[config.mk]
export PLATFORM = asap7
export DESIGN_NAME = vram_fill
export DESIGN_NICKNAME = d
export VERILOG_FILES = /design/src/rtl/vga_pkg.sv /design/src/rtl/vram_fill_addr_gen.sv /design/src/rtl/vram_fill.sv
export SDC_FILE = /design/constraint.sdc
export NUM_CORES = 1
export LEC_CHECK = 0
export BUFFER_PORTS_ARGS = -buffer_cell BUFx3_ASAP7_75t_R
export CAP_MARGIN = 15
export CORE_UTILIZATION = 51
export CORNER = WC
export DETAILED_ROUTE_END_ITERATION = 8
export PLACE_DENSITY = 0.75
export SYNTH_ARGS = -nofsm -noshare
export SYNTH_HDL_FRONTEND = slang
export SYNTH_HIERARCHICAL = 1
export SYNTH_MINIMUM_KEEP_SIZE = 0
export SYNTH_SLANG_ARGS = --single-unit
export TNS_END_PERCENT = 5
[constraint.sdc]
# times in ps, capacitances in fF
create_clock -name clk -period 650 [get_ports clk]
set_input_delay 0 -clock clk [delete_from_list [all_inputs] [get_ports clk]]
set_output_delay 0 -clock clk [all_outputs]
set_load 10 [all_outputs]
[src/rtl/vga_pkg.sv]
// Shared display constants and the fill-engine state type.
package vga_pkg;

    localparam int H_RES   = 640;
    localparam int V_RES   = 480;
    localparam int COLOR_W = 12;
    localparam int ROW_W   = 9;
    localparam int COL_W   = 10;

    typedef enum logic [1:0] {
        ST_IDLE = 2'd0,
        ST_FILL = 2'd1,
        ST_DONE = 2'd2
    } fill_state_t;

endpackage

[src/rtl/vram_fill_addr_gen.sv]
// Raster address generator for a rectangle fill.
// load captures the rectangle and starts at its top-left pixel; advance
// steps one pixel in raster order. last marks the bottom-right pixel, and
// the owner stops advancing there, so the row never moves past y1.
module vram_fill_addr_gen
    import vga_pkg::*;
(
    input  logic             clk,
    input  logic             rstn,
    input  logic             load,
    input  logic             advance,
    input  logic [COL_W-1:0] x0,
    input  logic [COL_W-1:0] x1,
    input  logic [ROW_W-1:0] y0,
    input  logic [ROW_W-1:0] y1,
    output logic [ROW_W-1:0] row,
    output logic [COL_W-1:0] col,
    output logic             last
);

    logic [COL_W-1:0] x0_q;
    logic [COL_W-1:0] x1_q;
    logic [ROW_W-1:0] y1_q;

    // Capture rectangle bounds on load, step the raster cursor on advance.
    always_ff @(posedge clk or negedge rstn) begin
        if (!rstn) begin
            x0_q <= '0;
            x1_q <= '0;
            y1_q <= '0;
            row  <= '0;
            col  <= '0;
        end else if (load) begin
            x0_q <= x0;
            x1_q <= x1;
            y1_q <= y1;
            row  <= y0;
            col  <= x0;
        end else if (advance) begin
            if (col == x1_q) begin
                col <= x0_q;
                row <= row + 1'b1;
            end else begin
                col <= col + 1'b1;
            end
        end
    end

    // The cursor sits on the final pixel of the rectangle.
    always_comb begin
        last = (col == x1_q) && (row == y1_q);
    end

endmodule

[src/rtl/vram_fill.sv]
// Rectangle fill engine: accepts one fill command at a time and issues one
// VRAM write request per pixel in raster order.
// Handshakes: a command transfers on a cycle with cmd_valid=1 and
// cmd_ready=1; a pixel write completes on a cycle with wen=1 and wr_gnt=1,
// and wr_row/wr_col/wr_data hold steady until that cycle. wr_gnt without wen
// and cmd_valid without cmd_ready are ignored.
module vram_fill #(
    parameter int H_RES   = vga_pkg::H_RES,
    parameter int V_RES   = vga_pkg::V_RES,
    parameter int COLOR_W = vga_pkg::COLOR_W
) (
    input  logic                      clk,
    input  logic                      rstn,
    input  logic                      cmd_valid,
    output logic                      cmd_ready,
    input  logic [vga_pkg::COL_W-1:0] cmd_x0,
    input  logic [vga_pkg::COL_W-1:0] cmd_x1,
    input  logic [vga_pkg::ROW_W-1:0] cmd_y0,
    input  logic [vga_pkg::ROW_W-1:0] cmd_y1,
    input  logic [COLOR_W-1:0]        cmd_color,
    output logic                      wen,
    input  logic                      wr_gnt,
    output logic [vga_pkg::ROW_W-1:0] wr_row,
    output logic [vga_pkg::COL_W-1:0] wr_col,
    output logic [COLOR_W-1:0]        wr_data,
    output logic                      busy,
    output logic                      done,
    output logic                      err,
    output vga_pkg::fill_state_t      state_dbg
);

    localparam int COL_W = vga_pkg::COL_W;
    localparam int ROW_W = vga_pkg::ROW_W;
    localparam logic [COL_W-1:0] X_MAX = COL_W'(H_RES - 1);
    localparam logic [ROW_W-1:0] Y_MAX = ROW_W'(V_RES - 1);

    vga_pkg::fill_state_t state;
    vga_pkg::fill_state_t state_nxt;

    logic [COL_W-1:0]   x1_clamp;
    logic [ROW_W-1:0]   y1_clamp;
    logic               cmd_bad;
    logic               load;
    logic               advance;
    logic               last;
    logic [COLOR_W-1:0] color_q;
    logic               err_q;

    // Clamp the far corner to the screen and decide whether the command is usable.
    always_comb begin
        x1_clamp = (cmd_x1 > X_MAX) ? X_MAX : cmd_x1;
        y1_clamp = (cmd_y1 > Y_MAX) ? Y_MAX : cmd_y1;
        cmd_bad  = (cmd_x0 > X_MAX) || (cmd_y0 > Y_MAX) ||
                   (cmd_x0 > x1_clamp) || (cmd_y0 > y1_clamp);
    end

    // State register.
    always_ff @(posedge clk or negedge rstn) begin
        if (!rstn) begin
            state <= vga_pkg::ST_IDLE;
        end else begin
            state <= state_nxt;
        end
    end

    // Next-state and outputs; outputs decode from state so reset clears them at once.
    always_comb begin
        state_nxt = state;
        cmd_ready = 1'b0;
        wen       = 1'b0;
        done      = 1'b0;
        busy      = 1'b0;
        load      = 1'b0;
        advance   = 1'b0;
        case (state)
            vga_pkg::ST_IDLE: begin
                cmd_ready = 1'b1;
                if (cmd_valid && !cmd_bad) begin
                    load      = 1'b1;
                    state_nxt = vga_pkg::ST_FILL;
                end
            end
            vga_pkg::ST_FILL: begin
                wen  = 1'b1;
                busy = 1'b1;
                if (wr_gnt) begin
                    if (last) begin
                        state_nxt = vga_pkg::ST_DONE;
                    end else begin
                        advance = 1'b1;
                    end
                end
            end
            vga_pkg::ST_DONE: begin
                done      = 1'b1;
                busy      = 1'b1;
                state_nxt = vga_pkg::ST_IDLE;
            end
            default: begin
                state_nxt = vga_pkg::ST_IDLE;
            end
        endcase
    end

    // Colour capture on acceptance; reject pulse one cycle after a bad command.
    always_ff @(posedge clk or negedge rstn) begin
        if (!rstn) begin
            color_q <= '0;
            err_q   <= 1'b0;
        end else begin
            err_q <= (state == vga_pkg::ST_IDLE) && cmd_valid && cmd_bad;
            if (load) begin
                color_q <= cmd_color;
            end
        end
    end

    vram_fill_addr_gen u_addr_gen (
        .clk     (clk),
        .rstn    (rstn),
        .load    (load),
        .advance (advance),
        .x0      (cmd_x0),
        .x1      (x1_clamp),
        .y0      (cmd_y0),
        .y1      (y1_clamp),
        .row     (wr_row),
        .col     (wr_col),
        .last    (last)
    );

    assign wr_data   = color_q;
    assign err       = err_q;
    assign state_dbg = state;

endmodule

==> impl_results.md, run 1 <==
* Outcome: finished clean
* Slew headroom at 22.5%
* Final net count at 790
* CP Data Required Time at 714 ps
* DRT Pass-1 Iters at 4
* Detailed Route WL at 1490 um
* Clock skew at 5.81 ps
* CP Launch Type: register
* Total number of vias at 5332
* CTS-repair resized insts at 0
* Worst Slack Setup Final at 39.0 ps
* Finished Cell Area at 84.5 um^2
* Fmax at 1.64 GHz
* Crit share post-route at 94.0%
* I/O Buffers at 91
* Final Power at 0.550 mW
* Rows at 40
* Tightest Hold Check Type: in -> reg
* Worst r2r dst: u_addr_gen/row[8]$_DFFE_PN0P_
* Final Max Slew Viols at 0
* Post-Layout Cell Count at 821
* Hold depth at 5
* WS Path Type: reg -> reg
* Maximum VDD drop at 4550 uV
* Post-Place Setup Slack at 40.0 ps
* Buffer count from post-CTS setup fixing at 0
* Tightest Pin Transition at 248 ps
* M4 WL at 164 um
* Skew-Pair Late Insertion Delay at 92 ps
* M2 wire length at 569 um
* Tot GR Track Use at 10.4%
* Post-Syn Instances at 470
* Yosys cell types at 44
* Final setup violation count at 0
* Post-layout minimum cycle time at 611 ps
* WL per Instance at 1.81 um
* Die height at 13.1 um
* Max cap viols at 0
* Share of layout cells above drive strength 1 at 48.3%
* Crit path DAT at 675 ps
* Synth top area share at 37.7%
* Worst hold endpoint: u_addr_gen/row[6]$_DFFE_PN0P_
* # placed instances at 690
* Post-DRT Antenna Nets at 0
* Avg Synthesized Cell Area at 0.135 um^2
* WHS at 3.85 ps
* # IOs at 92
* Clock tree root driver cell: BUFx4
* Final hold violations at 0
* Largest net degree at the start of global routing at 38
* FF+latch count, synth at 63
* Via density at 6.49
* Finished Core Util at 70.7%
* Post-CTS Hold Buffers at 109
* Diodes inserted at 0
* R2R depth at 12
* Leak at 868 nW
* Clock Path Buffers at 2
* Setup TNS at 0 ps
* Die Wd at 13.1 um
* Initial DRC count at 138
* Sequential area share after synthesis at 37.7%
* Synthesis warning total at 33
* M3 wire length at 706 um
* Sink count of the clock tree at 63
* Fillers at 591
* CP endpoint kind: register
* DRC at 0
* R2R Setup Slk at 39 ps
* Layout area overhead at 33.5%
* RR Startpoint: u_addr_gen/row[4]$_DFFE_PN0P_
* Post-synthesis async set-or-reset flop share at 100%
* Vias in the first global route at 4992
* Cts bufs inserted at 9
* Dominant synthesized flop cell: DFFASRHQNx1
* CP max FO at 9
* Worst hold start: cmd_y0[6]
* First-pass GRT wire length at 2390 um
* TritonCTS clock tree: done
* RSZ-0062 raised after global routing: no
* H-tree depth at 3
* Core area at 120 um^2
* Crit. Startpoint: u_addr_gen/row[4]$_DFFE_PN0P_
* CTS clk-pin slew, worst paths at 35 ps
* Gpl congestion at 0.565
* Placed cell area at 74.5 um^2
* Initial Utilization at 53.0%
* Synth area leaders: DFFASRHQNx1 38%, AO21x1 6.2%, INVx1 5.0%
* Gr ovfl total at 0
* Pwr Density at 6500 nW/um^2
* Synth area leader: DFFASRHQNx1
* Detailed placer's ending HPWL at 1060 um
* Mapped cell area at 63.3 um^2
* Die area at 173 um^2
synthesized netlist by cell type (all sizes together) (4+ instances only):
master,instances
OA31,4
OA21,10
XOR2,14
XNOR2,11
AO22,7
AO31,8
AND4,12
AO21,54
AO221,4
AND2,34
AND3,25
OR2,14
DFFASRHQN,63
BUF,30
OAI21,11
INV,73
NOR2,24
OR4,18
NAND2,9
OR3,21
area by class of cell:
type | instances | area [um^2] | share of cell area [%]
clock buffers | 10 | 1.12 | 1.33
clock inverters | 6 | 0.525 | 0.621
inverters | 73 | 3.31 | 3.91
multi-input cells | 302 | 33.0 | 39.0
flip-flops and latches | 63 | 23.9 | 28.2
well taps | 80 | 2.33 | 2.76
tie cells | 63 | 2.76 | 3.26
repair buffers | 224 | 17.7 | 20.9
report_power, final:
part | switching, mW | internal (mW)
clock | 0.0366 | 0.0283
combinational | 0.179 | 0.143
sequential | 0.0290 | 0.133
total | 0.245 | 0.304
per-layer routing:
metal  up-vias  track usage [%]  share of wire (%)
M5           4             3.24                3.2
M2        2843             24.7                 38
M7           -                0                  0
M3         381             20.4                 47
M4          52             2.82                 11
M1        2052                -                  -
M6           0                0                  0
worst max-delay path: stages, from the launching register on:
cell and delay [ps]:
DFFASRHQNx1 124, INVx1 41, AO221x1 47, OR4x1 24
OR4x1 27, NOR2x1 25, INVx1 18, AND3x2 60
INVx2 34, OR4x1 64, OR3x1 55, OAI21x1 24
AO31x2 38
worst max path at each step:
stage                                               end  slack (ps)  cells after the start
after CTS                 u_addr_gen/col[0]$_DFFE_PN0P_          47                     10
final                     u_addr_gen/row[8]$_DFFE_PN0P_          39                     12
after global routing      u_addr_gen/row[8]$_DFFE_PN0P_          24                     12
after global placement    u_addr_gen/col[6]$_DFFE_PN0P_          52                     12
after floorplan           u_addr_gen/row[8]$_DFFE_PN0P_          -6                     14
after detailed placement  u_addr_gen/col[6]$_DFFE_PN0P_          40                     12
layout by cell type, fill, tap and decap left out, drive strengths merged, types with 18 or more instances in the layout:
master and instances:
AND2 34, AND3 25, TIEHI 63, OR4 18
AO21 54, DFFASRHQN 63, NOR2 24, OR3 21
INV 79, BUF 234
logic make-up (layout without fill, tap and decap cells):
| group | Yosys count | in the layout | synth area share [%] |
|---|---|---|---|
| fa+ha+maj | 2 | 2 | 0.414 |
| xor+xnor | 25 | 25 | 6.38 |
| other cells | 2 | 63 | 0.138 |
| buf+inv | 103 | 313 | 10.1 |
| flops | 63 | 63 | 37.7 |
| simple gates | 163 | 163 | 24.0 |
| compound gates | 112 | 112 | 21.3 |
state kept, by name, indices dropped and copies added (netlist names):
register	flops
u_addr_gen/y1_q	9
wr_data	12
u_addr_gen/x1_q	10
state_dbg	2
u_addr_gen/row	9
u_addr_gen/col	10
u_addr_gen/x0_q	10
err	1
Power figures use the tool's default switching activity.
==> run 2, diff against run 1 <==
Settings changed: BUFFER_PORTS_ARGS -buffer_cell BUFx3_ASAP7_75t_R to -buffer_cell BUFx2_ASAP7_75t_R, CORE_UTILIZATION 51 to 57, PLACE_DENSITY 0.75 to 0.8.
Clock period 650 ps to 770 ps, I/O delays scaled along.
==> run 2 against run 1 <==
  * Via count rose by 1.9%
  * Combinational power fell by 22%
  * Critical path depth did not move
  * Design area fell by 2.5%
  * Worst hold slack got worse by 1.2 ps
  * Sequential share of layout area rose by 0.72 points
  * Die area fell by 9.0%
  * Fmax fell by 11%
  * Critical path type unchanged
==> impl_results.md, run 2 (same netlist as run 1, synthesis figures left out) <==
* Gpl congestion at 0.571
* H-tree depth at 3
* I/O Buffers at 91
* Setup TNS at 0 ps
* Slew headroom at 20.8%
* # placed instances at 672
* WS Path Type: reg -> reg
* Crit path DAT at 749 ps
* Detailed Route WL at 1470 um
* Die area at 157 um^2
* Cts bufs inserted at 9
* Tot GR Track Use at 11.2%
* Detailed placer's ending HPWL at 1020 um
* Core area at 107 um^2
* Diodes inserted at 0
* Gr ovfl total at 0
* Tightest Pin Transition at 254 ps
* Total number of vias at 5431
* Share of layout cells above drive strength 1 at 47.4%
* Final net count at 785
* P_int at 0.244 mW
* First-pass GRT wire length at 2340 um
* RSZ-0062 raised after global routing: no
* Leak at 805 nW
* WL per Instance at 1.81 um
* Layout area overhead at 30.2%
* TritonCTS clock tree: done
* Sw power at 0.198 mW
* # IOs at 92
* Initial DRC count at 122
* Maximum VDD drop at 3760 uV
* CP Launch Type: register
* Finished Core Util at 76.7%
* M4 WL at 161 um
* Clock tree root driver cell: BUFx2
* Max reg flops at 12
* Final Max Slew Viols at 0
* Rows at 38
* R2R depth at 12
* M2 wire length at 521 um
* Worst Slack Setup Final at 86.2 ps
* CP max FO at 9
* Buffer count from post-CTS setup fixing at 0
* Initial Utilization at 58.9%
* Skew-Pair Late Insertion Delay at 93 ps
* Pwr Density at 5370 nW/um^2
* Die height at 12.5 um
* Post-Layout Cell Count at 810
* Clock share of power at 10.7%
* Post-layout minimum cycle time at 684 ps
* Final Power at 0.443 mW
* Max cap viols at 0
* DRT Pass-1 Iters at 4
* Final hold violations at 0
* Outcome: finished clean
* Post-Place Setup Slack at 33.9 ps
* CTS clk-pin slew, worst paths at 46 ps
* Largest net degree at the start of global routing at 62
* Vias in the first global route at 5009
* Fmax at 1.46 GHz
* Switching part of the total at 44.8%
* Final setup violation count at 0
* Sink count of the clock tree at 63
* Fillers at 520
* Most common cell after layout, fill and taps aside: BUFx2
* Tightest Hold Check Type: in -> async
* CP endpoint kind: register
* Via density at 6.70
* Die Wd at 12.5 um
* DRC at 0
* CP Data Required Time at 835 ps
* M3 wire length at 735 um
* Commonest non-fill, non-tap cells in the layout: 228 x BUFx2, 70 x INVx1, 63 x DFFASRHQNx1, 63 x TIEHIx1, 45 x AO21x1
* Combinational share of power at 56.7%
* Post-DRT Antenna Nets at 0
* Clock Path Buffers at 2
* Seq pwr share at 32.6%
* Clock skew at 8.43 ps
* Crit share post-route at 88.8%
run 2: cell types whose count changed in the layout (fill, tap and decap cells not counted), sizes merged:
cell | previous run | this run
BUF | 234 | 233
INV | 79 | 73
run 2: power by group through the flow:
stage | registers, mW | clock network [mW] | logic, mW
finish | 0.144 | 0.0473 | 0.251
global route | 0.146 | 0.0496 | 0.259
floorplan | 0.136 | 0 | 0.212
CTS | 0.144 | 0.0471 | 0.249
global placement | 0.145 | 0 | 0.235
detailed placement | 0.145 | 0 | 0.238
run 2: final cells by class:
cell class / instances / area, um^2 / share of cell area, %
multi-input combinational: 302 / 33.0 / 40.0
timing repair buffer: 219 / 16.1 / 19.5
tap: 76 / 2.22 / 2.69
clock buffer: 14 / 1.36 / 1.64
tie: 63 / 2.76 / 3.34
inverter: 73 / 3.24 / 3.93
sequential: 63 / 23.9 / 29.0
run 2: critical path, stage by stage, from the launching register on:
cell         delay, ps
DFFASRHQNx1        124
XOR2x2              56
AO221x1             47
OR4x1               60
OR4x1               64
NOR2x1              29
INVx1               17
AND3x1              50
INVx1               66
OR4x1               43
OR3x1               32
OR3x1               33
AO31x2              32
run 2: worst paths after layout:
| check | start | end | slack [ps] |
|---|---|---|---|
| max in group asynchronous | rstn | err$_DFF_PN0_ | 679 |
| worst max-delay path | u_addr_gen/row[2]$_DFFE_PN0P_ | u_addr_gen/row[8]$_DFFE_PN0P_ | 86 |
| worst min register to register | wr_data[4]$_DFFE_PN0P_ | wr_data[4]$_DFFE_PN0P_ | 102 |
| min in group clk | wr_gnt | state_dbg[1]$_DFFE_PN0P_ | 9 |
| worst min-delay path | rstn | u_addr_gen/x1_q[5]$_DFFE_PN0P_ | 3 |
| worst max register to register | u_addr_gen/row[2]$_DFFE_PN0P_ | u_addr_gen/row[8]$_DFFE_PN0P_ | 86 |
run 2: metal layers:
layer,share of wire [%],global-route usage (%)
M2,35,25.8
M3,50,22.6
M7,0,0
M6,0,0
M4,11,2.21
M5,3.3,3.99
run 2: repair_timing:
| action | CTS | global route |
|---|---|---|
| resized for setup | 0 | 0 |
| hold buffers | 110 | 14 |
| endpoints found under the setup margin | 0 | 0 |
| hold endpoints to repair | 93 | 14 |
run 2: metrics by stage:
stage / instance area (um^2) / hold slack (ps)
4_1_cts: 81.4 / 0.641
6_report: 82.4 / 2.65
2_1_floorplan: 66.0 / -28.2
3_3_place_gp: 72.1 / 32.8
5_1_grt: 82.4 / 1.68
3_5_place_dp: 72.1 / 34.0
==> run 3, diff against run 2 <==
Settings changed: BUFFER_PORTS_ARGS -buffer_cell BUFx2_ASAP7_75t_R to -buffer_cell BUFx3_ASAP7_75t_R, GPL_ROUTABILITY_DRIVEN set to 0.
==> run 3 against run 2 <==
  * Core utilization is 2.5 points higher
  * Setup slack worse by 21 ps
  * Non-clock buffer count is 14 higher
  * First-iteration DRC count is 0.82% lower
  * Cell count is 2.0% higher
  * Global-route usage is 0.056 points higher
  * Sequential power hardly changed
  * Clock skew is 0.61 ps higher
  * Worst hold slack better by 4.2 ps
  * Sequential cell count stayed put
  * Via count is 0.68% higher
  * Largest cell class unchanged
  * Highest routed layer unchanged
==> impl_results.md, run 3 (same netlist as run 1, synthesis figures left out) <==
* Sink count of the clock tree at 63
* TritonCTS clock tree: done
* CTS-repair resized insts at 0
* CP Launch Type: primary input
* Die Wd at 12.5 um
* Slew headroom at 29.5%
* CP max FO at 61
* Final Power at 0.460 mW
* First-pass GRT wire length at 2370 um
* Max cap viols at 0
* M4 WL at 168 um
* Post-DRT Antenna Nets at 0
* Final Max Slew Viols at 0
* Die height at 12.5 um
* Max layer used: M5
* DRT Pass-1 Iters at 4
* CP Data Required Time at 856 ps
* CP endpoint kind: register
* Buffer count from post-CTS setup fixing at 0
* Pwr Density at 5400 nW/um^2
* WL per Instance at 1.77 um
* R2R depth at 12
* Maximum VDD drop at 3310 uV
* Detailed placer's ending HPWL at 984 um
* Via density at 6.62
* CP Capture Point: u_addr_gen/col[1]$_DFFE_PN0P_
* R2R Setup Slk at 84 ps
* # IOs at 92
* Setup TNS at 0 ps
* Most common cell after layout, fill and taps aside: BUFx2
* Leak at 885 nW
* M2 wire length at 520 um
* Vias in the first global route at 5029
* Max reg flops at 12
* Diodes inserted at 0
* Clock tree root driver cell: BUFx2
* Rows at 38
* Tot GR Track Use at 11.2%
* WHS at 6.84 ps
* I/O Buffers at 91
* Initial Utilization at 58.9%
* Fillers at 470
* Tightest Hold Check Type: in -> reg
* Core area at 107 um^2
* Layout area overhead at 34.4%
* Crit path DAT at 790 ps
* Largest net degree at the start of global routing at 62
* Cts bufs inserted at 9
* Highest-delay cell along the critical path: OA211x2
* Final hold violations at 0
* Clock Path Buffers at 2
* DRC at 0
* Die area at 157 um^2
* Tightest Pin Transition at 225 ps
* Finished Core Util at 79.2%
* Share of layout cells above drive strength 1 at 48.5%
* Crit share post-route at 91.5%
* M3 wire length at 728 um
* Clock skew at 9.04 ps
* Commonest non-fill, non-tap cells in the layout: 151 x BUFx2, 91 x BUFx3, 70 x INVx1, 63 x DFFASRHQNx1, 63 x TIEHIx1
* Post-layout minimum cycle time at 704 ps
* Worst r2r dst: u_addr_gen/row[8]$_DFFE_PN0P_
* Post-CTS Hold Buffers at 120
* Placed cell area at 73.4 um^2
* Crit. Startpoint: cmd_y1[8]
* Detailed Route WL at 1470 um
* Total number of vias at 5468
* H-tree depth at 3
* Skew-Pair Late Insertion Delay at 94 ps
* CTS clk-pin slew, worst paths at 48 ps
* Largest stage delay, worst path at 90 ps
* CP cell instances: BUFx2, BUFx2, BUFx3, AND4x2, NOR3x1, OR4x1, OR4x1, OA211x2, NAND2x2, INVx2, BUFx5, NOR2x1, NAND2x1, AND3x1, OR3x1
* RSZ-0062 raised after global routing: no
* Final setup violation count at 0
* Gr ovfl total at 0
* Finished Cell Area at 85.1 um^2
* Outcome: finished clean
* Initial DRC count at 121
* Fmax at 1.42 GHz
* WS Path Type: in -> reg
* Final net count at 799
* RR Startpoint: u_addr_gen/row[2]$_DFFE_PN0P_
[run 3: per-layer routing]
layer	up-vias	track usage, %
M1	2070	-
M2	2904	26.1
M3	441	22.4
M4	53	2.60
M5	0	3.73
M6	0	0
M7	-	0
[run 3: area by class of cell]
cell class | count | area (um^2) | share of cell area [%]
clock buffer | 15 | 1.63 | 1.92
clock inverter | 1 | 0.0875 | 0.103
inverter | 73 | 3.24 | 3.80
multi-input combinational | 302 | 33.0 | 38.7
sequential | 63 | 23.9 | 28.1
tap | 76 | 2.22 | 2.60
tie | 63 | 2.76 | 3.24
timing repair buffer | 233 | 18.4 | 21.6
[run 3: worst min-delay path by stage]
stage	start	to	slack, ps	cells after the start
final	cmd_x0[4]	u_addr_gen/x0_q[4]$_DFFE_PN0P_	7	5
after global routing	cmd_x0[5]	u_addr_gen/x0_q[5]$_DFFE_PN0P_	0.8	5
after CTS	wr_gnt	state_dbg[1]$_DFFE_PN0P_	0.5	5
after detailed placement	wr_gnt	state_dbg[1]$_DFFE_PN0P_	31	2
after global placement	wr_gnt	state_dbg[1]$_DFFE_PN0P_	30	2
after floorplan	rstn	err$_DFF_PN0_	-28	0
[run 3: per-stage QoR]
stage | cells | setup WS [ps]
detailed placement | 673 | 20.2
finish | 826 | 65.5
CTS | 809 | 89.7
global route | 826 | 36.0
global placement | 673 | 33.9
floorplan | 531 | 31.5
[run 3: power by group]
part           total (mW)  leakage, nW  switching, mW  internal, mW
Clock              0.0547         28.3         0.0262        0.0285
Combinational       0.261          712          0.143         0.118
Sequential          0.144          144         0.0314         0.112
Total               0.460          885          0.200         0.259
[run 3: critical path: cells and delay by family]
kind                   cells  cell delay, ps
AO/OA/AOI/OAI              1              90
AND/OR/NAND/NOR            9             501
buffers and inverters      5             178
